**src/rtl/decode_ctrl_stage.sv**
```systemverilog
// RV32I(+M) decode control with the Decode/Execute control register and a
// MUL/DIV hold sequencer that freezes Execute and stalls the front end.
module decode_ctrl_stage #(
    parameter int ENABLE_M   = 1,
    parameter int MULDIV_LAT = 4
) (
    input  logic        clk,
    input  logic        rst_n,
    input  logic [31:0] InstrD,
    input  logic        ValidD,
    input  logic        FlushE,
    output logic [2:0]  ImmSrcD,
    output logic        RegWriteE,
    output logic        MemWriteE,
    output logic        JumpE,
    output logic        BranchE,
    output logic        AluSrcE,
    output logic        AluSrcAE,
    output logic [1:0]  ResultSrcE,
    output logic [4:0]  ALUControlE,
    output logic [2:0]  Funct3E,
    output logic        ValidE,
    output logic        IllegalE,
    output logic        StallReq,
    output logic        MulDivDoneE
);

    localparam int CNT_W = $clog2(MULDIV_LAT) + 1;
    localparam logic [CNT_W-1:0] CNT_LOAD = CNT_W'(MULDIV_LAT - 1);

    localparam logic [2:0] IMM_I = 3'b000;
    localparam logic [2:0] IMM_S = 3'b001;
    localparam logic [2:0] IMM_B = 3'b010;
    localparam logic [2:0] IMM_J = 3'b011;
    localparam logic [2:0] IMM_U = 3'b100;

    localparam logic [4:0] ALU_ADD  = 5'b00000;
    localparam logic [4:0] ALU_SUB  = 5'b00001;
    localparam logic [4:0] ALU_XOR  = 5'b00010;
    localparam logic [4:0] ALU_OR   = 5'b00011;
    localparam logic [4:0] ALU_AND  = 5'b00100;
    localparam logic [4:0] ALU_SLL  = 5'b00101;
    localparam logic [4:0] ALU_SRL  = 5'b00110;
    localparam logic [4:0] ALU_SRA  = 5'b00111;
    localparam logic [4:0] ALU_SLT  = 5'b01000;
    localparam logic [4:0] ALU_SLTU = 5'b01001;
    localparam logic [4:0] ALU_PASSB = 5'b01010;

    localparam logic [1:0] RES_ALU = 2'b00;
    localparam logic [1:0] RES_MEM = 2'b01;
    localparam logic [1:0] RES_PC4 = 2'b10;

    typedef struct packed {
        logic       reg_write;
        logic       mem_write;
        logic       jump;
        logic       branch;
        logic       alu_src;
        logic       alu_src_a;
        logic [1:0] result_src;
        logic [4:0] alu_ctrl;
        logic [2:0] funct3;
        logic       valid;
        logic       illegal;
    } ctrl_t;

    // Shared funct3 -> ALU op map for register and immediate arithmetic.
    function automatic logic [4:0] base_alu(input logic [2:0] f3);
        case (f3)
            3'b000:  base_alu = ALU_ADD;
            3'b001:  base_alu = ALU_SLL;
            3'b010:  base_alu = ALU_SLT;
            3'b011:  base_alu = ALU_SLTU;
            3'b100:  base_alu = ALU_XOR;
            3'b101:  base_alu = ALU_SRL;
            3'b110:  base_alu = ALU_OR;
            default: base_alu = ALU_AND;
        endcase
    endfunction

    logic [6:0] opcode;
    logic [2:0] funct3;
    logic [6:0] funct7;
    ctrl_t      dec;
    logic [2:0] imm_src;
    logic       legal;
    ctrl_t      load_word;
    ctrl_t      ctrl_d, ctrl_q;
    logic [CNT_W-1:0] cnt_d, cnt_q;

    assign opcode = InstrD[6:0];
    assign funct3 = InstrD[14:12];
    assign funct7 = InstrD[31:25];

    always_comb begin
        dec        = '0;
        dec.funct3 = funct3;
        imm_src    = IMM_I;
        legal      = 1'b0;
        case (opcode)
            7'b0110011: begin
                dec.reg_write = 1'b1;
                case (funct7)
                    7'b0000000: begin
                        legal        = 1'b1;
                        dec.alu_ctrl = base_alu(funct3);
                    end
                    7'b0100000: begin
                        legal        = (funct3 == 3'b000) || (funct3 == 3'b101);
                        dec.alu_ctrl = (funct3 == 3'b000) ? ALU_SUB : ALU_SRA;
                    end
                    7'b0000001: begin
                        legal        = (ENABLE_M != 0);
                        dec.alu_ctrl = {2'b10, funct3};
                    end
                    default: legal = 1'b0;
                endcase
            end
            7'b0010011: begin
                dec.reg_write = 1'b1;
                dec.alu_src   = 1'b1;
                dec.alu_ctrl  = base_alu(funct3);
                if (funct3 == 3'b001) begin
                    legal = (funct7 == 7'b0000000);
                end else if (funct3 == 3'b101) begin
                    legal        = (funct7 == 7'b0000000) || (funct7 == 7'b0100000);
                    dec.alu_ctrl = funct7[5] ? ALU_SRA : ALU_SRL;
                end else begin
                    legal = 1'b1;
                end
            end
            7'b0000011: begin
                legal          = (funct3 != 3'b011) && (funct3 != 3'b110) && (funct3 != 3'b111);
                dec.reg_write  = 1'b1;
                dec.alu_src    = 1'b1;
                dec.result_src = RES_MEM;
            end
            7'b0100011: begin
                legal         = (funct3 == 3'b000) || (funct3 == 3'b001) || (funct3 == 3'b010);
                dec.mem_write = 1'b1;
                dec.alu_src   = 1'b1;
                imm_src       = IMM_S;
            end
            7'b1100011: begin
                legal        = (funct3 != 3'b010) && (funct3 != 3'b011);
                dec.branch   = 1'b1;
                dec.alu_ctrl = ALU_SUB;
                imm_src      = IMM_B;
            end
            7'b1101111: begin
                legal          = 1'b1;
                dec.jump       = 1'b1;
                dec.reg_write  = 1'b1;
                dec.result_src = RES_PC4;
                imm_src        = IMM_J;
            end
            7'b1100111: begin
                legal          = (funct3 == 3'b000);
                dec.jump       = 1'b1;
                dec.reg_write  = 1'b1;
                dec.alu_src    = 1'b1;
                dec.result_src = RES_PC4;
            end
            7'b0110111: begin
                legal         = 1'b1;
                dec.reg_write = 1'b1;
                dec.alu_src   = 1'b1;
                dec.alu_ctrl  = ALU_PASSB;
                imm_src       = IMM_U;
            end
            7'b0010111: begin
                legal         = 1'b1;
                dec.reg_write = 1'b1;
                dec.alu_src   = 1'b1;
                dec.alu_src_a = 1'b1;
                imm_src       = IMM_U;
            end
            7'b1110011: begin
                // Only ecall/ebreak are accepted; CSR and other SYSTEM forms trap.
                legal = (InstrD == 32'h0000_0073) || (InstrD == 32'h0010_0073);
                dec   = '0;
            end
            default: legal = 1'b0;
        endcase
        if (!legal) begin
            dec     = '0;
            imm_src = IMM_I;
        end
    end

    assign ImmSrcD = imm_src;

    always_comb begin
        load_word = '0;
        if (ValidD) begin
            load_word         = dec;
            load_word.valid   = 1'b1;
            load_word.illegal = !legal;
        end
    end

    // Flush beats hold, hold beats load; a loaded MUL/DIV arms the counter.
    always_comb begin
        ctrl_d = ctrl_q;
        cnt_d  = cnt_q;
        if (FlushE) begin
            ctrl_d = '0;
            cnt_d  = '0;
        end else if (cnt_q != '0) begin
            cnt_d = cnt_q - CNT_W'(1);
        end else begin
            ctrl_d = load_word;
            cnt_d  = (load_word.valid && load_word.alu_ctrl[4]) ? CNT_LOAD : '0;
        end
    end

    always_ff @(posedge clk or negedge rst_n) begin
        if (!rst_n) begin
            ctrl_q <= '0;
            cnt_q  <= '0;
        end else begin
            ctrl_q <= ctrl_d;
            cnt_q  <= cnt_d;
        end
    end

    assign RegWriteE   = ctrl_q.reg_write;
    assign MemWriteE   = ctrl_q.mem_write;
    assign JumpE       = ctrl_q.jump;
    assign BranchE     = ctrl_q.branch;
    assign AluSrcE     = ctrl_q.alu_src;
    assign AluSrcAE    = ctrl_q.alu_src_a;
    assign ResultSrcE  = ctrl_q.result_src;
    assign ALUControlE = ctrl_q.alu_ctrl;
    assign Funct3E     = ctrl_q.funct3;
    assign ValidE      = ctrl_q.valid;
    assign IllegalE    = ctrl_q.illegal;
    assign StallReq    = (cnt_q != '0);
    assign MulDivDoneE = ctrl_q.valid & ctrl_q.alu_ctrl[4] & (cnt_q == '0);

endmodule
```
**config.mk**
```make
export PLATFORM = ihp-sg13g2
export DESIGN_NAME = decode_ctrl_stage
export DESIGN_NICKNAME = d
export VERILOG_FILES = /design/src/rtl/decode_ctrl_stage.sv
export SDC_FILE = /design/constraint.sdc
export NUM_CORES = 1
export LEC_CHECK = 0
export BUFFER_PORTS_ARGS = -buffer_cell sg13g2_buf_1
export CAP_MARGIN = 20
export CORE_ASPECT_RATIO = 1.5
export CORE_MARGIN = 22
export CORE_UTILIZATION = 43
export CTS_BUF_LIST = sg13g2_buf_4
export DETAILED_ROUTE_END_ITERATION = 8
export GPL_ROUTABILITY_DRIVEN = 1
export PLACE_DENSITY = 0.75
export SETUP_SLACK_MARGIN = 0.3
export SYNTH_ARGS = -nofsm -noshare
export SYNTH_HDL_FRONTEND = slang
export SYNTH_SLANG_ARGS = --single-unit
```
**constraint.sdc**
```tcl
create_clock -name clk -period 1.35 [get_ports clk]
set_input_delay 0.0675 -clock clk [delete_from_list [all_inputs] [get_ports clk]]
set_output_delay 0.0675 -clock clk [all_outputs]
set_load 0.03 [all_outputs]
```
**ihp-sg13g2_excerpts/config.mk**
```make
# From ihp-sg13g2/config.mk (excerpt)
# A value set with ?= is a default, which the design's own settings replace.
export DONT_USE_CELLS += \
sg13g2_lgcp_1 \
sg13g2_sighold \
sg13g2_slgcp_1 \
sg13g2_dfrbp_2
export IO_PLACER_V ?= Metal2
export IO_PLACER_H ?= Metal3
export MIN_ROUTING_LAYER    ?= Metal2
export MAX_ROUTING_LAYER    ?= Metal5
```
**ihp-sg13g2_excerpts/tech.lef**
```lef
# From ihp-sg13g2/lef/sg13g2_tech.lef (excerpt)
LAYER Metal2
  TYPE ROUTING ;
  DIRECTION VERTICAL ;
  PITCH 0.48 ;
  WIDTH 0.20 ;
END Metal2
LAYER Metal3
  TYPE ROUTING ;
  DIRECTION HORIZONTAL ;
  PITCH 0.42 ;
  WIDTH 0.20 ;
END Metal3
LAYER Metal4
  TYPE ROUTING ;
  DIRECTION VERTICAL ;
  PITCH 0.48 ;
  WIDTH 0.20 ;
END Metal4
LAYER Metal5
  TYPE ROUTING ;
  DIRECTION HORIZONTAL ;
  PITCH 0.42 ;
  WIDTH 0.20 ;
END Metal5
# From ihp-sg13g2/lef/sg13g2_stdcell.lef (excerpt)
SITE CoreSite
  CLASS CORE ;
  SIZE 0.48 BY 3.78 ;
END CoreSite
```
**ihp-sg13g2_excerpts/setRC.tcl**
```tcl
# From ihp-sg13g2/setRC.tcl (excerpt)
# Resistance in kohm and capacitance in pF, per um of wire. Final timing uses extracted values instead.
set_layer_rc -layer Metal2 -resistance 2.53519E-03 -capacitance 1.69121E-04
set_layer_rc -layer Metal3 -resistance 1.54329E-03 -capacitance 1.82832E-04
set_layer_rc -layer Metal4 -resistance 6.31424E-04 -capacitance 1.66454E-04
set_layer_rc -layer Metal5 -resistance 6.84051E-04 -capacitance 8.57431E-05
set_wire_rc -signal -resistance 2.07259E-03 -capacitance 1.73072E-04
set_wire_rc -clock -resistance 2.48603E-03 -capacitance 1.44812E-04
```
**ihp-sg13g2_excerpts/cells.lib**
```liberty
/* Excerpt of the cell library that the flow read, with its values unchanged. It holds, for a
   selection of cell families, the type with the most instances after synthesis of the first run. It
   also covers part of the worst setup path after layout of the first run. Some of that path's arcs
   have their delay table, with only the index points near the path's slews and loads. Of an arc's
   conditions, only those that set its delay on the path are kept. Further tables are examples, with
   their first few index points only. Other cells, attributes and tables are omitted. */
/* ihp-sg13g2/lib/sg13g2_stdcell_typ_1p20V_25C.lib */
library (sg13g2_stdcell_typ_1p20V_25C) {
  delay_model : table_lookup;
  capacitive_load_unit (1,pf);
  leakage_power_unit : "1pW";
  time_unit : "1ns";
  voltage_unit : "1V";
  nom_temperature : 25;
  nom_voltage : 1.2;
  operating_conditions (sg13g2_stdcell_typ_1p20V_25C) {
    process : 1;
    temperature : 25;
    voltage : 1.2;
  }
  lu_table_template (TIMING_DELAY_7x7ds1) {
    variable_1 : input_net_transition;
    variable_2 : total_output_net_capacitance;
  }
  power_lut_template (passive_POWER_7x1ds1) {
    variable_1 : input_transition_time;
  }
  cell (sg13g2_a21oi_2) {
    area : 14.5152;
    pin (Y) {
      direction : "output";
      function : "!((A1*A2)+B1)";
      max_capacitance : 0.6;
      timing () {
        related_pin : "B1";
        timing_sense : negative_unate;
        timing_type : combinational;
        when : "(A1 * !A2)";
        cell_rise (TIMING_DELAY_7x7ds1) {
          index_1 ("0.0186, 0.0966, 0.174");
          index_2 ("0.001, 0.0468");
          values ( \
            "0.0401992, 0.177198", \
            "0.0660543, 0.212434", \
            "0.0811689, 0.246335" \
          );
        }
      }
    }
    pin (A1) {
      direction : "input";
      capacitance : 0.00581304;
    }
    pin (A2) {
      direction : "input";
      capacitance : 0.00608028;
    }
    pin (B1) {
      direction : "input";
      capacitance : 0.00564011;
    }
  }
  cell (sg13g2_buf_2) {
    area : 9.072;
    pin (X) {
      direction : "output";
      function : "A";
      max_capacitance : 0.6;
      timing () {
        related_pin : "A";
        timing_sense : positive_unate;
        timing_type : combinational;
        cell_fall (TIMING_DELAY_7x7ds1) {
          index_1 ("0.0186, 0.0966");
          index_2 ("0.001, 0.0468, 0.078");
          values ( \
            "0.0610477, 0.122568, 0.157706", \
            "0.0973287, 0.160149, 0.195372" \
          );
        }
      }
    }
    pin (A) {
      direction : "input";
      capacitance : 0.00261926;
    }
  }
  cell (sg13g2_dfrbpq_1) {
    area : 48.9888;
    cell_leakage_power : 510.516;
    pin (Q) {
      direction : "output";
      function : "IQ";
      max_capacitance : 0.3;
    }
    pin (CLK) {
      direction : "input";
      capacitance : 0.00276968;
      internal_power () {
        rise_power (passive_POWER_7x1ds1) {
          index_1 ("0.0186, 0.0966");
          values ( \
            "0.0110468, 0.0106605" \
          );
        }
      }
    }
    pin (D) {
      direction : "input";
      capacitance : 0.00141962;
    }
    pin (RESET_B) {
      direction : "input";
      capacitance : 0.00508666;
    }
    ff (IQ,IQN) {
      clear : "RESET_B'";
      clocked_on : "CLK";
      next_state : "D";
    }
  }
  cell (sg13g2_inv_1) {
    area : 5.4432;
    cell_leakage_power : 63.0032;
    pin (Y) {
      direction : "output";
      function : "!(A)";
      max_capacitance : 0.3;
    }
    pin (A) {
      direction : "input";
      capacitance : 0.00286745;
    }
  }
  cell (sg13g2_nand2_1) {
    area : 7.2576;
    cell_leakage_power : 81.2456;
    pin (Y) {
      direction : "output";
      function : "!(A*B)";
      max_capacitance : 0.3;
    }
    pin (A) {
      direction : "input";
      capacitance : 0.00288593;
    }
    pin (B) {
      direction : "input";
      capacitance : 0.00297812;
    }
  }
  cell (sg13g2_nand4_1) {
    area : 10.8864;
    pin (Y) {
      direction : "output";
      function : "!(A*B*C*D)";
      max_capacitance : 0.3;
      timing () {
        related_pin : "B";
        timing_sense : negative_unate;
        timing_type : combinational;
        cell_rise (TIMING_DELAY_7x7ds1) {
          index_1 ("0.0186, 0.0966, 0.174");
          index_2 ("0.001, 0.0234, 0.039");
          values ( \
            "0.0312434, 0.0946567, 0.137975", \
            "0.059887, 0.138172, 0.182566", \
            "0.0758231, 0.173476, 0.222421" \
          );
        }
      }
    }
    pin (A) {
      direction : "input";
      capacitance : 0.00287103;
    }
    pin (B) {
      direction : "input";
      capacitance : 0.00301034;
    }
    pin (C) {
      direction : "input";
      capacitance : 0.00302907;
    }
    pin (D) {
      direction : "input";
      capacitance : 0.00299934;
    }
  }
  cell (sg13g2_nor2_1) {
    area : 7.2576;
    cell_leakage_power : 82.9235;
    pin (Y) {
      direction : "output";
      function : "!(A+B)";
      max_capacitance : 0.3;
    }
    pin (A) {
      direction : "input";
      capacitance : 0.00304068;
    }
    pin (B) {
      direction : "input";
      capacitance : 0.00291906;
    }
  }
  cell (sg13g2_nor3_2) {
    area : 16.3296;
    pin (Y) {
      direction : "output";
      function : "!(A+B+C)";
      max_capacitance : 0.6;
      timing () {
        related_pin : "B";
        timing_sense : negative_unate;
        timing_type : combinational;
        cell_rise (TIMING_DELAY_7x7ds1) {
          index_1 ("0.0186, 0.0966");
          index_2 ("0.001, 0.0468");
          values ( \
            "0.0646975, 0.269395", \
            "0.0892436, 0.298488" \
          );
        }
      }
    }
    pin (A) {
      direction : "input";
      capacitance : 0.00575969;
    }
    pin (B) {
      direction : "input";
      capacitance : 0.0057518;
    }
    pin (C) {
      direction : "input";
      capacitance : 0.00557185;
    }
  }
  cell (sg13g2_o21ai_1) {
    area : 9.072;
    cell_leakage_power : 126.64;
    pin (Y) {
      direction : "output";
      function : "!((A1+A2)*B1)";
      max_capacitance : 0.3;
      timing () {
        related_pin : "B1";
        timing_sense : negative_unate;
        timing_type : combinational;
        when : "(!A1 * A2)";
        cell_fall (TIMING_DELAY_7x7ds1) {
          index_1 ("0.0186, 0.0966");
          index_2 ("0.001, 0.0234");
          values ( \
            "0.0305325, 0.125421", \
            "0.0513187, 0.164905" \
          );
        }
      }
    }
    pin (A1) {
      direction : "input";
      capacitance : 0.00337155;
    }
    pin (A2) {
      direction : "input";
      capacitance : 0.0033406;
    }
    pin (B1) {
      direction : "input";
      capacitance : 0.00320963;
    }
  }
  cell (sg13g2_or3_1) {
    area : 12.7008;
    pin (X) {
      direction : "output";
      function : "(A+B+C)";
      max_capacitance : 0.3;
      timing () {
        related_pin : "A";
        timing_sense : positive_unate;
        timing_type : combinational;
        cell_fall (TIMING_DELAY_7x7ds1) {
          index_1 ("0.0186, 0.0966");
          index_2 ("0.001, 0.0234");
          values ( \
            "0.132965, 0.207909", \
            "0.159973, 0.235072" \
          );
        }
      }
    }
    pin (A) {
      direction : "input";
      capacitance : 0.00259423;
    }
    pin (B) {
      direction : "input";
      capacitance : 0.00252763;
    }
    pin (C) {
      direction : "input";
      capacitance : 0.00240308;
    }
  }
}
```
== Cells and area after synthesis of the first run, for the excerpt's cell types ==
{| class="wikitable"
|+ Instances and area
! cell !! number !! area of all instances (sq um)
|-
| dfrbpq_1 || 20 || 979.8
|-
| o21ai_1 || 17 || 154.2
|-
| nand2_1 || 17 || 123.4
|-
| nor2_1 || 16 || 116.1
|-
| inv_1 || 12 || 65.3
|-
| nand4_1 || 5 || 54.4
|-
| nor3_2 || 1 || 16.3
|-
| or3_1 || 1 || 12.7
|-
| types not in the excerpt (25) || 84 || 1010.5
|-
| total || 173 || 2532.8
|}

== Cell delays on the worst setup path of the routed design of the first run ==
Loads are pin plus wire capacitance. Wire resistance can move a delay away from a plain table lookup.

* Path type: input to output
* Input arrival: 0.0675 ns

{| class="wikitable"
|+ Arc by arc
! cell !! timing arc !! transitions !! wire delay to the input (ns) !! input slew (ns) !! fanout !! load capacitance (pF) !! arc delay (ns)
|-
| buf_8 || A->X || fall->fall || 0.0001 || 0.0002 || 7 || 0.0339 || 0.0657
|-
| or3_1 || A->X || fall->fall || 0.0004 || 0.0268 || 2 || 0.0093 || 0.1636
|-
| buf_1 || A->X || fall->fall || 0.0001 || 0.0517 || 1 || 0.0061 || 0.0794
|-
| buf_2 || A->X || fall->fall || 0.0001 || 0.0292 || 2 || 0.0135 || 0.0827
|-
| nor3_2 || B->Y || fall->rise || 0.0001 || 0.0329 || 1 || 0.0038 || 0.0818
|-
| o21ai_1 || B1->Y || rise->fall || 0.0000 || 0.0850 || 1 || 0.0080 || 0.0827
|-
| nand4_1 || B->Y || fall->rise || 0.0001 || 0.0666 || 2 || 0.0086 || 0.0735
|-
| buf_1 || A->X || rise->rise || 0.0001 || 0.0803 || 2 || 0.0098 || 0.1018
|-
| nor2_2 || B->Y || rise->fall || 0.0001 || 0.0497 || 1 || 0.0077 || 0.0380
|-
| a21oi_2 || B1->Y || fall->rise || 0.0001 || 0.0426 || 1 || 0.0129 || 0.0845
|-
| buf_8 || A->X || rise->rise || 0.0002 || 0.0793 || 1 || 0.0343 || 0.0982
|}

* Arrival: 1.0216 ns
* Data required time: 1.2825 ns
* Path slack: 0.2609 ns

==> results of run 1 <==
[final cells by class]
type	count	share of cell area (%)
Clock buffer	5	1.99
Inverter	12	1.84
Sequential cell	20	27.0
Timing Repair Buffer	115	29.7
Multi-Input combinational cell	133	39.5
[cells in the mapped netlist]
library cell      n
sg13g2_nand3_1    5
sg13g2_a21oi_1    5
sg13g2_nor2b_2    2
sg13g2_nor2_1    16
sg13g2_and3_1     6
sg13g2_nor3_1    12
sg13g2_nor2_2     1
sg13g2_a221oi_1   5
sg13g2_or4_1      2
sg13g2_or2_2      1
sg13g2_or4_2      1
sg13g2_buf_8      4
sg13g2_buf_1      2
sg13g2_buf_4      2
sg13g2_nor4_1     1
sg13g2_a22oi_1    3
sg13g2_nand2_1   17
sg13g2_nand4_1    5
sg13g2_xnor2_1    1
sg13g2_or3_2      1
sg13g2_a21o_1     9
sg13g2_nand2b_1   5
sg13g2_dfrbpq_1  20
sg13g2_nor4_2     2
sg13g2_o21ai_1   17
sg13g2_and4_2     1
sg13g2_nand2b_2   1
sg13g2_inv_1     12
sg13g2_nand3b_1   3
sg13g2_nor3_2     1
sg13g2_xor2_1     1
sg13g2_and2_1     8
sg13g2_or3_1      1
[cell families after synthesis]
kind of cell	after synthesis
compound gates	39
buf+inv	20
xor+xnor	2
flops	20
simple gates	92
[sequential cells by signal, summed over array words and instances, names as in the netlist]
register and flops:
ValidE 1, MemWriteE 1, Funct3E 3, ResultSrcE 1, AluSrcAE 1, ALUControlE 5
BranchE 1, JumpE 1, cnt_q 3, IllegalE 1, RegWriteE 1, AluSrcE 1
[routing by layer]
layer / GRT usage, % / vias to the layer above / share of wire (%) / wire [µm]
Metal5: 0 / - / 0 / 0
Metal3: 7.51 / 78 / 35 / 2400
Metal2: 18.4 / 763 / 55 / 3780
Metal1: - / 852 / - / -
Metal4: 0.551 / 0 / 9.2 / 630
[stage by stage]
step / utilization, % / total power, mW / cells
after detailed placement: 52.0 / 0.982 / 240
after global routing: 64.3 / 1.34 / 285
after floorplan: - / 0.926 / 173
after global placement: 52.0 / 0.979 / 240
final: 64.3 / 1.29 / 285
after CTS: 57.8 / 1.26 / 265
[timing repair]
action,4_1_cts,5_1_grt
setup buffers,20,20
pin swaps,17,24
gates resized for setup,26,32
cloned,0,0
setup endpoints to repair,19,16
[power by group through the flow]
stage               Clock [mW]  Sequential (mW)  Combinational [mW]
global placement             0            0.830               0.149
CTS                      0.264            0.821               0.171
detailed placement           0            0.830               0.152
global route             0.284            0.822               0.230
floorplan                    0            0.836              0.0900
finish                   0.255            0.822               0.213
[worst min path at each step]
stage	depth (start not counted)	end	from
finish	2	cnt_q[2]	FlushE
global route	2	Funct3E[2]	InstrD[14]
CTS	2	cnt_q[2]	FlushE
detailed placement	2	cnt_q[2]	FlushE
global placement	2	cnt_q[2]	FlushE
floorplan	1	cnt_q[2]	FlushE
==> impl_results.rst, run 1 <==
.. list-table::
   :header-rows: 1

   * - Metric
     - Value
   * - Area taken by flip-flops and latches
     - 982 µm²
   * - Setup tns final
     - 0 ns
   * - Cell depth of the worst flop-to-flop path
     - 6
   * - Clock tree from TritonCTS
     - done
   * - Number of sinks driven by the clock tree
     - 20
   * - Clock-pin slew reported for the worst setup and hold paths after clock tree synthesis
     - 0.04 ns
   * - Reg-to-reg critical path startpoint
     - cnt_q[0]
   * - Min-delay worst type
     - input port to flop
   * - WP data required
     - 1.28 ns
   * - Peak supply drop
     - 0.00308 V
   * - Max-cap check violation count
     - 0
   * - Via count of the first global-routing pass
     - 1553
   * - Type of destination of the critical path
     - primary output
   * - Final critical path time including I/O delays and setup
     - 1.09 ns
   * - Cells traversed along the worst timing path
     - buf_8 > or3_1 > buf_1 > buf_2 > nor3_2 > o21ai_1 > nand4_1 > buf_1 > nor2_2 > a21oi_2 > buf_8
   * - Synthesized instance count
     - 173
   * - Basic-gate share of the synthesized area counting and, or, nand and nor cells
     - 35.6%
   * - Total number of tap cells
     - 0
   * - Core area
     - 0.00566 mm²
   * - Number of top-level pins
     - 59
   * - Height of the die
     - 138 µm
   * - Power spent charging and discharging nets
     - 236 µW
   * - Global-route wire length before repair
     - 9.92 mm
   * - Post-synthesis sequential area ratio
     - 38.7%
   * - Area of the mapped netlist
     - 0.00253 mm²
   * - Delay of the slowest cell on the worst path
     - 0.16 ns
   * - Fin nets
     - 323
   * - # H-tree levels
     - 2
   * - Number of design rule violations left after detail routing
     - 0
   * - Count of unique library cells instantiated by Yosys
     - 33
   * - Total via count after detailed routing
     - 1693
   * - Top cell type's share of synthesized area
     - 38.7%
   * - Sequential share of power
     - 63.7%
   * - Pins Over Slew Limit
     - 0
   * - Relative max-transition margin
     - 89.9%
   * - Die extent in x
     - 107 µm
   * - Buffer type at the clock tree root
     - sg13g2_buf_4
   * - Worst hold margin
     - 0.0794 ns
   * - Switching Fraction
     - 18.3%
   * - Number of flip-flops and latches in the synthesized netlist
     - 20
   * - Ratio of routed vias to standard cells
     - 5.94
   * - Final Routed Wirelength
     - 6.81 mm
   * - Capture point of the critical path
     - ImmSrcD[1]
   * - Layout Area Growth over Synthesis
     - 43.7%
   * - CP Class
     - input port to primary output
   * - Count of endpoints failing setup in the final report
     - 0
   * - Top cell type by total area after synthesis
     - sg13g2_dfrbpq_1
   * - Layout Skew
     - 0.00108 ns
   * - Post-cts hold buffer count
     - 0
   * - Final hold violation count
     - 0
   * - Port-buffer cells
     - 57
   * - Total internal power
     - 1.05 mW
   * - CP Launch Type
     - input port
   * - Run status
     - finished clean
   * - Fraction of synthesized cell area in xor and xnor cells
     - 1.15%
   * - Total of fill cells in the finished design
     - 296
   * - Terminus of the critical flop-to-flop path
     - Funct3E[0]
   * - Fmax
     - 918 MHz
   * - Detail-routed net length per standard cell
     - 23.9 µm
   * - Post-route ant nets
     - 0
   * - 1st-iter DRT viols
     - 182
   * - Max Root-Sink Buffers
     - 2
   * - Number of diodes
     - 0
   * - Cell count along the critical path
     - 11
   * - Most common cell after layout, fill and taps aside
     - sg13g2_buf_1
   * - Post-synthesis average cell area
     - 14.6 µm²
   * - Overall global routing resource usage
     - 6.29%
   * - Overall overflow remaining after global route
     - 0
   * - Kind of cell adding the most delay to the critical path
     - buffers and inverters
   * - CP max-delay cell
     - sg13g2_or3_1
   * - Register-to-register setup slack
     - 0.35 ns
   * - Worst setup slack before clock tree synthesis
     - 0.0161 ns
   * - Antenna violations before repair
     - 0
   * - Slew at the pin closest to its max-slew limit
     - 0.254 ns
   * - Area contributors post-synth
     - sg13g2_dfrbpq_1 39%, sg13g2_o21ai_1 6.1%, sg13g2_nand2_1 4.9%
   * - Gp weighted congestion
     - 0.523
   * - Design area
     - 0.00364 mm²
   * - P per Cell Area
     - 354 mW/mm²
   * - Data arrival, critical path
     - 1.02 ns
   * - Clk network pwr share
     - 19.8%
   * - Pins over their fanout limit
     - 0
   * - Pin count of the biggest net entering global routing
     - 9
   * - Number of nets in the synthesized netlist
     - 209
   * - Placed inst area
     - 0.00294 mm²
   * - Pre-Repair DR Iteration Count
     - 4
   * - Starting density of the core
     - 44.7%
   * - Fin crit share
     - 80.7%
   * - Largest family of logic cells by synthesized area
     - simple AND/OR/NAND/NOR gates
   * - Yosys Warn Count
     - 1
   * - Share of synthesized area spent on multiplexers
     - 0%
   * - Sum of buffers and inverters on the critical path
     - 5
   * - Share of final-layout standard cells stronger than drive strength 1
     - 18.9%
   * - Area of the multi-input gates
     - 0.00144 mm²
   * - FP Rows
     - 24
   * - Post-layout worst setup margin
     - 0.261 ns
   * - Worst-Skew Late Latency
     - 0.18 ns
   * - Max FO, Critical Path
     - 7
   * - Total clock buffers created by CTS
     - 5
   * - DPL Wire Length
     - 5.18 mm
   * - Area of the die
     - 0.0147 mm²
   * - Unrepaired setup endpoints after global routing
     - true
   * - Most used cells in the layout excluding fill and tap cells
     - 96 x sg13g2_buf_1, 19 x sg13g2_dfrbpq_1, 17 x sg13g2_o21ai_1
   * - Synthesized-area fraction occupied by ao, oa, aoi and oai cells
     - 16.5%
   * - Leakage power summed over all cells
     - 149 nW
   * - Combinational Power Share
     - 16.5%
   * - First element of the critical path
     - InstrD[6]
Power figures use the tool's default switching activity.
==> inputs of run 2 (changes only) <==
--- a/config.mk
+++ b/config.mk
@@ -5,15 +5,15 @@
 export SDC_FILE = /design/constraint.sdc
 export NUM_CORES = 1
 export LEC_CHECK = 0
+export ABC_AREA = 1
 export BUFFER_PORTS_ARGS = -buffer_cell sg13g2_buf_1
 export CAP_MARGIN = 20
-export CORE_ASPECT_RATIO = 1.5
 export CORE_MARGIN = 22
 export CORE_UTILIZATION = 43
 export CTS_BUF_LIST = sg13g2_buf_4
 export DETAILED_ROUTE_END_ITERATION = 8
 export GPL_ROUTABILITY_DRIVEN = 1
-export PLACE_DENSITY = 0.75
+export PLACE_DENSITY = 0.78
 export SETUP_SLACK_MARGIN = 0.3
 export SYNTH_ARGS = -nofsm -noshare
 export SYNTH_HDL_FRONTEND = slang
==> constraint.sdc (replaced) <==
create_clock -name clk -period 1 [get_ports clk]
set_input_delay 0.05 -clock clk [delete_from_list [all_inputs] [get_ports clk]]
set_output_delay 0.05 -clock clk [all_outputs]
set_load 0.03 [all_outputs]
==> run 2 against run 1 <==
  * The run now ends with negative setup slack unresolved
  * Clock skew increased by 0.0015 ns
  * Register-to-register slack worse by 0.32 ns
  * Largest cell class unchanged
  * Hold slack gained 0.10 ns
  * Setup slack got worse by 0.29 ns
==> impl_results.rst, run 2 <==
.. list-table::
   :header-rows: 1

   * - Metric
     - Value
   * - Post-synthesis average cell area
     - 11.8 µm² (-19%)
   * - Layout Area Growth over Synthesis
     - 60.4%
   * - Count of unique library cells instantiated by Yosys
     - 21 (-36%)
   * - Slew at the pin closest to its max-slew limit
     - 0.204 ns (-0.0496 ns)
   * - Number of design rule violations left after detail routing
     - 0 (unchanged)
   * - Number of diodes
     - 0 (unchanged)
   * - Final hold violation count
     - 0 (unchanged)
   * - Leakage power summed over all cells
     - 126 nW (-15%)
   * - Worst-Skew Late Latency
     - 0.19 ns (about the same)
   * - Most used cells in the layout excluding fill and tap cells
     - 103 x sg13g2_buf_1, 58 x sg13g2_nand2_1, 25 x sg13g2_nor2_1
   * - Overall global routing resource usage
     - 6.61% (+0.32 points)
   * - Max-cap check violation count
     - 0 (unchanged)
   * - Peak supply drop
     - 0.00164 V (-47%)
   * - Top cell type's share of synthesized area
     - 40.5% (+1.9 points)
   * - Power spent charging and discharging nets
     - 341 µW (+45%)
   * - FP Rows
     - 19 (-21%)
   * - Post-route ant nets
     - 0 (unchanged)
   * - Post-layout worst setup margin
     - -0.0337 ns (-0.295 ns)
   * - Fmax
     - 967 MHz
   * - Area of the die
     - 0.0142 mm² (-3.8%)
   * - DPL Wire Length
     - 5.21 mm (+0.66%)
   * - Total internal power
     - 1.44 mW (+36%)
   * - Unrepaired setup endpoints after global routing
     - true
   * - Synthesized instance count
     - 205 (+18%)
   * - Count of endpoints failing setup in the final report
     - 6 (+6)
   * - Ratio of routed vias to standard cells
     - 5.26 (-11%)
   * - Overall overflow remaining after global route
     - 0 (unchanged)
   * - Switching Fraction
     - 19.2% (+0.89 points)
   * - Run status
     - complete, but fails checks
   * - Detailed-routing wirelength on Metal2
     - 3.69 mm (-2.5%)
   * - Violated checks
     - negative setup slack
   * - Number of flip-flops under the largest register name
     - 5 (unchanged)
   * - Buffer type at the clock tree root
     - sg13g2_buf_4
   * - CP Launch Type
     - input port
   * - Layout Skew
     - 0.00254 ns (+0.00146 ns)
   * - Clock tree from TritonCTS
     - done
   * - Clock-pin slew reported for the worst setup and hold paths after clock tree synthesis
     - 0.04 ns (about the same)
   * - Share of final-layout standard cells stronger than drive strength 1
     - 22.1% (+3.1 points)
   * - Routed wire length on Metal4
     - 526 µm (-17%)
   * - P per Cell Area
     - 459 mW/mm² (+29%)
   * - Type of destination of the critical path
     - flop
   * - Area contributors post-synth
     - sg13g2_dfrbpq_1 41%, sg13g2_nand2_1 22%, sg13g2_nor2_1 11%
   * - Cell with the most instances after synthesis
     - sg13g2_nand2_1
   * - Fin nets
     - 379 (+17%)
   * - Largest family of logic cells by synthesized area
     - simple AND/OR/NAND/NOR gates
   * - Worst hold margin
     - 0.183 ns (+0.103 ns)
   * - Number of nets in the synthesized netlist
     - 241 (+15%)
   * - Number of top-level pins
     - 59 (unchanged)
   * - Height of the die
     - 119 µm (-14%)
   * - Placed Cells
     - 310 (+29%)
   * - Placed inst area
     - 0.00324 mm² (+10%)
   * - Clk network pwr share
     - 20.9% (+1.1 points)
   * - Gp weighted congestion
     - 0.569 (+8.8%)
   * - # H-tree levels
     - 2 (unchanged)
   * - Flip-flop cell with the highest count after synthesis
     - sg13g2_dfrbpq_1
   * - Metal3 layer wire length in the routed design
     - 3.00 mm (+25%)
   * - CP Class
     - input port to flop
   * - Min-delay worst type
     - input port to flop
   * - Max FO, Critical Path
     - 6 (-1)
   * - Basic-gate share of the synthesized area counting and, or, nand and nor cells
     - 44.7% (+9.1 points)
   * - Top cell type by total area after synthesis
     - sg13g2_dfrbpq_1
   * - Antenna violations before repair
     - 0 (unchanged)
   * - Die extent in x
     - 119 µm (+12%)
   * - Fin crit share
     - 103%
   * - 1st-iter DRT viols
     - 174 (-4.4%)
   * - Pin count of the biggest net entering global routing
     - 9 (unchanged)
   * - Via count of the first global-routing pass
     - 1722 (+11%)
   * - Port-buffer cells
     - 57 (unchanged)
   * - Total number of tap cells
     - 0 (unchanged)
   * - Detail-routed net length per standard cell
     - 21.0 µm (-12%)
   * - Final standard cell count with taps included and fillers excluded
     - 344 (+21%)
   * - Setup tns final
     - -0.119 ns (-0.119 ns)
   * - Most common cell after layout, fill and taps aside
     - sg13g2_buf_1
   * - Pins Over Slew Limit
     - 0 (unchanged)
   * - Fraction of synthesized cell area in xor and xnor cells
     - 0% (-1.1 points)
   * - Final Routed Wirelength
     - 7.21 mm (+5.8%)
   * - Post-synthesis sequential area ratio
     - 40.5% (+1.9 points)
   * - Max Root-Sink Buffers
     - 2 (unchanged)
   * - Combinational Power Share
     - 17.0% (+0.5 points)
   * - Area of the mapped netlist
     - 0.00242 mm² (-4.6%)
   * - Starting density of the core
     - 44.9% (+0.20 points)
   * - WP data required
     - 1.07 ns (-0.21 ns)
   * - Final critical path time including I/O delays and setup
     - 1.03 ns
   * - Pre-Repair DR Iteration Count
     - 4 (unchanged)
   * - Yosys Warn Count
     - 1 (unchanged)
   * - Relative max-transition margin
     - 91.9% (+2.0 points)
   * - Post-synth top cells
     - 73 x sg13g2_nand2_1, 36 x sg13g2_nor2_1, 22 x sg13g2_inv_1
   * - Sequential share of power
     - 62.1% (-1.6 points)
   * - Design area
     - 0.00388 mm² (+6.5%)
   * - Number of flip-flops and latches in the synthesized netlist
     - 20 (unchanged)
   * - Number of sinks driven by the clock tree
     - 20 (unchanged)
   * - Data arrival, critical path
     - 1.11 ns (+0.09 ns)
   * - Core area
     - 0.00538 mm² (-5.0%)
   * - Share of synthesized area spent on multiplexers
     - 0% (unchanged)
   * - Total clock buffers created by CTS
     - 5 (unchanged)
   * - Pins over their fanout limit
     - 0 (unchanged)
   * - Global-route wire length before repair
     - 10.5 mm (+6.3%)
   * - Total via count after detailed routing
     - 1810 (+6.9%)
   * - Synthesized-area fraction occupied by ao, oa, aoi and oai cells
     - 8.26% (-8.3 points)
run 2: critical path: stages:
cell            delay (ns)
sg13g2_buf_1          0.06
sg13g2_nand2_2        0.07
sg13g2_buf_8          0.09
sg13g2_nor2_2         0.04
sg13g2_nand3_1        0.10
sg13g2_inv_1          0.07
sg13g2_nand3_1        0.13
sg13g2_nand2_2        0.07
sg13g2_nor2_2         0.05
sg13g2_buf_1          0.09
sg13g2_a21oi_2        0.14
sg13g2_nand2_1        0.10
sg13g2_nand2_1        0.04
run 2: final timing paths:
path                       startpoint             end  slack [ns]  depth (start not counted)
setup / recovery            InstrD[1]         AluSrcE       -0.03                         13
hold / removal             InstrD[13]      Funct3E[1]        0.18                          4
setup reg to reg             cnt_q[0]         AluSrcE        0.03                          8
hold reg to reg              cnt_q[2]        cnt_q[2]        0.29                          2
max in group asynchronous       rst_n       MemWriteE        0.60                          2
min in group asynchronous       rst_n  ALUControlE[2]        0.20                          1
run 2: cell families (layout without fill, tap and decap cells):
family / after synthesis / count (layout)
simple gates: 139 / 139
buf+inv: 26 / 165
flops: 20 / 20
compound gates: 20 / 20
run 2: metrics by stage:
step / utilization (%) / setup slack (ns) / total power, mW
2_1_floorplan: - / 0.0600 / 1.22
5_1_grt: 72.1 / -0.123 / 1.84
3_5_place_dp: 60.3 / -0.0813 / 1.32
6_report: 72.1 / -0.0337 / 1.78
3_3_place_gp: 60.3 / -0.0307 / 1.31
4_1_cts: 67.8 / 0.0344 / 1.74
run 2: metal layers:
metal	GRT usage [%]	vias to the layer above	share of wire, %
Metal2	17.8	779	51
Metal3	9.72	86	42
Metal1	-	945	-
Metal4	0	0	7.3
Metal5	0	-	0
run 2: power groups by stage:
stage	Sequential [mW]	Clock [mW]	Combinational (mW)
2_1_floorplan	1.13	0	0.0925
3_3_place_gp	1.12	0	0.197
3_5_place_dp	1.12	0	0.202
4_1_cts	1.10	0.374	0.263
5_1_grt	1.10	0.415	0.325
6_report	1.10	0.372	0.303
run 2: timing repair:
action,4_1_cts,5_1_grt
resized for setup,32,33
pin swaps,17,13
hold buffers,1,0
cloned,0,0
hold endpoints to repair,1,0
setup buffers,18,7
setup endpoints to repair,24,24
run 2: cell type report:
cell class / instances / area, µm²
clock inverters: 3 / 16.3
fillers: 247 / 1500
repair buffers: 134 / 1250
clock buffers: 5 / 72.6
flip-flops and latches: 20 / 982
multi-input cells: 159 / 1400
inverters: 23 / 156
==> inputs of run 3 (changes only) <==
--- a/config.mk
+++ b/config.mk
@@ -13,7 +13,7 @@
 export CTS_BUF_LIST = sg13g2_buf_4
 export DETAILED_ROUTE_END_ITERATION = 8
 export GPL_ROUTABILITY_DRIVEN = 1
-export PLACE_DENSITY = 0.78
+export PLACE_DENSITY = 0.82
 export SETUP_SLACK_MARGIN = 0.3
 export SYNTH_ARGS = -nofsm -noshare
 export SYNTH_HDL_FRONTEND = slang
==> run 3 against run 2 <==
  * The run still ends with negative setup slack unresolved
  * Non-clock buffer count rose by 11
  * Power fell by 0.35%
  * Clock power barely moved
  * Core utilization rose by 1.0 points
  * Highest routed layer unchanged
==> impl_results.rst, run 3 (same netlist as run 2, synthesis figures left out) <==
.. list-table::
   :header-rows: 1

   * - Metric
     - Value
   * - Buffer type at the clock tree root
     - sg13g2_buf_4
   * - Pins over their fanout limit
     - 0 (unchanged)
   * - Antenna violations before repair
     - 0 (unchanged)
   * - CP max-delay cell
     - sg13g2_buf_2
   * - CP Class
     - input port to primary output
   * - Total via count after detailed routing
     - 1890 (+4.4%)
   * - CP Launch Type
     - input port
   * - Count of endpoints failing setup in the final report
     - 8 (+2)
   * - Pins Over Slew Limit
     - 0 (unchanged)
   * - Post-layout worst setup margin
     - -0.0385 ns (-0.00480 ns)
   * - Total internal power
     - 1.43 mW (-0.36%)
   * - Cell depth of the worst flop-to-flop path
     - 5 (-3)
   * - Most used cells in the layout excluding fill and tap cells
     - 117 x sg13g2_buf_1, 58 x sg13g2_nand2_1, 27 x sg13g2_nor2_1
   * - Via count of the first global-routing pass
     - 1822 (+5.8%)
   * - Switching Fraction
     - 19.2% (about the same)
   * - Area of the die
     - 0.0142 mm² (unchanged)
   * - Fmax
     - 963 MHz (-0.46%)
   * - Pin count of the biggest net entering global routing
     - 9 (unchanged)
   * - Gp weighted congestion
     - 0.545 (-4.2%)
   * - Number of flip-flops under the largest register name
     - 5 (unchanged)
   * - Cells traversed along the worst timing path
     - buf_16 > nand2_2 > nor3_2 > buf_1 > buf_2 > nand2_2 > nor2_2 > nor2_1 > nand2_1 > nor2_2 > a22oi_1 > buf_2
   * - 1st-iter DRT viols
     - 108 (-38%)
   * - Register-to-register setup slack
     - 0.04 ns (about the same)
   * - Power spent charging and discharging nets
     - 340 µW (-0.31%)
   * - Ratio of routed vias to standard cells
     - 5.32 (+1.2%)
   * - Kind of cell adding the most delay to the critical path
     - simple AND/OR/NAND/NOR gates
   * - First element of the critical path
     - InstrD[0]
   * - Total clock buffers created by CTS
     - 5 (unchanged)
   * - DPL Wire Length
     - 5.09 mm (-2.4%)
   * - Delay of the slowest cell on the worst path
     - 0.14 ns (about the same)
   * - Post-route ant nets
     - 0 (unchanged)
   * - Total of fill cells in the finished design
     - 243 (-1.6%)
   * - Leakage power summed over all cells
     - 121 nW (-3.9%)
   * - Clk network pwr share
     - 20.9% (about the same)
   * - Port-buffer cells
     - 57 (unchanged)
   * - Share of final-layout standard cells stronger than drive strength 1
     - 20.3% (-1.8 points)
   * - Global-route wire length before repair
     - 10.9 mm (+2.9%)
   * - Max Root-Sink Buffers
     - 2 (unchanged)
   * - Fin crit share
     - 104% (+0.48 points)
   * - Final critical path time including I/O delays and setup
     - 1.04 ns (+0.00480 ns)
   * - Reg-to-reg critical path startpoint
     - cnt_q[1]
   * - Pre-Repair DR Iteration Count
     - 4 (unchanged)
   * - Data arrival, critical path
     - 0.99 ns (-0.12 ns)
   * - Peak supply drop
     - 0.00390 V (+140%)
   * - Final hold violation count
     - 0 (unchanged)
   * - Run status
     - complete, but fails checks
   * - Starting density of the core
     - 44.9% (unchanged)
   * - Placed Cells
     - 304 (-1.9%)
   * - Violated checks
     - negative setup slack
   * - Sum of buffers and inverters on the critical path
     - 4 (unchanged)
   * - Relative max-transition margin
     - 89.5% (-2.4 points)
   * - P per Cell Area
     - 451 mW/mm² (-1.8%)
   * - FP Rows
     - 19 (unchanged)
   * - Layout Skew
     - 0.00177 ns (-0.000768 ns)
   * - Slew at the pin closest to its max-slew limit
     - 0.264 ns (+0.0603 ns)
   * - Overall overflow remaining after global route
     - 0 (unchanged)
   * - Total number of tap cells
     - 0 (unchanged)
   * - Min-delay worst type
     - input port to asynchronous set/reset pin
   * - Unrepaired setup endpoints after global routing
     - true
   * - Capture point of the critical path
     - ImmSrcD[1]
   * - # H-tree levels
     - 2 (unchanged)
   * - Fin nets
     - 390 (+2.9%)
   * - Detail-routed net length per standard cell
     - 21.0 µm (+0.28%)
   * - Clock-pin slew reported for the worst setup and hold paths after clock tree synthesis
     - 0.04 ns (about the same)
   * - Final Power
     - 1.77 mW (-0.35%)
   * - Max FO, Critical Path
     - 3 (-3)
   * - Height of the die
     - 119 µm (unchanged)
   * - Number of design rule violations left after detail routing
     - 0 (unchanged)
   * - Layout Area Growth over Synthesis
     - 62.7%
   * - Die extent in x
     - 119 µm (unchanged)
   * - Overall global routing resource usage
     - 6.86% (+0.25 points)
   * - Number of sinks driven by the clock tree
     - 20 (unchanged)
   * - Type of destination of the critical path
     - primary output
   * - Final Routed Wirelength
     - 7.46 mm (+3.5%)
   * - Number of top-level pins
     - 59 (unchanged)
   * - Max-cap check violation count
     - 0 (unchanged)
   * - Cell count along the critical path
     - 12 (-1)
   * - Number of diodes
     - 0 (unchanged)
   * - WP data required
     - 0.95 ns (-0.12 ns)
   * - Sequential share of power
     - 62.3% (+0.2 points)
   * - Terminus of the critical flop-to-flop path
     - Funct3E[1]
   * - Clock tree from TritonCTS
     - done
   * - Core area
     - 0.00538 mm² (unchanged)
   * - Most common cell after layout, fill and taps aside
     - sg13g2_buf_1
   * - Final standard cell count with taps included and fillers excluded
     - 355 (+3.2%)
   * - Worst-Skew Late Latency
     - 0.19 ns (about the same)
   * - Combinational Power Share
     - 16.8% (-0.2 points)
run 3: cell types whose count changed in the layout (fill, tap and decap cells not counted), moves of 2 or more:
cell,previous run,this run
sg13g2_nor3_1,5,3
sg13g2_inv_1,19,22
sg13g2_nor2_1,25,27
sg13g2_buf_8,12,10
sg13g2_buf_1,103,117
sg13g2_inv_2,4,1
sg13g2_nor3_2,4,6
sg13g2_nor2_2,11,9
run 3: timing repair:
item / CTS / global route
endpoints found under the setup margin: 24 / 24
setup buffers: 32 / 10
endpoints found under the hold margin: 1 / 0
hold buffers: 1 / 0
pin swaps: 20 / 16
gates resized for setup: 34 / 29
run 3: power groups by stage:
stage	clock [mW]	combinational, mW	sequential, mW
floorplan	0	0.0925	1.13
global placement	0	0.190	1.12
detailed placement	0	0.195	1.12
CTS	0.375	0.249	1.10
global route	0.408	0.324	1.10
finish	0.370	0.298	1.10
run 3: worst min path at each step:
stage | endpoint | slack [ns] | depth (start not counted)
after floorplan | cnt_q[2] | 0.11 | 1
after global routing | ALUControlE[2] | 0.16 | 1
after detailed placement | cnt_q[2] | 0.19 | 2
final | ALUControlE[0] | 0.16 | 1
after CTS | Funct3E[2] | 0.15 | 5
after global placement | cnt_q[2] | 0.19 | 2
run 3: per-layer routing:
layer	wire (µm)	global-route usage, %	vias up
Metal1	-	-	967
Metal2	3610	18.2	815
Metal3	3070	10.1	108
Metal4	786	0.237	0
Metal5	0	0	-
run 3: per-stage QoR:
| step | area, µm² | setup TNS, ns | utilization, % | hold WS [ns] | setup WS, ns |
|---|---|---|---|---|---|
| 2_1_floorplan | 2490 | 0 | - | 0.108 | 0.0600 |
| 3_3_place_gp | 3190 | -0.187 | 59.3 | 0.187 | -0.0366 |
| 3_5_place_dp | 3190 | -0.456 | 59.3 | 0.189 | -0.0601 |
| 4_1_cts | 3690 | 0 | 68.6 | 0.151 | 0.0380 |
| 5_1_grt | 3930 | -0.967 | 73.1 | 0.159 | -0.123 |
| 6_report | 3930 | -0.194 | 73.1 | 0.158 | -0.0385 |
run 3: final cells by class:
type	count	area [µm²]	share of cell area (%)
sequential	20	982	25.0
multi-input combinational	159	1420	36.1
timing repair buffer	145	1290	32.9
clock inverter	3	16.3	0.415
clock buffer	5	72.6	1.85
inverter	23	151	3.83
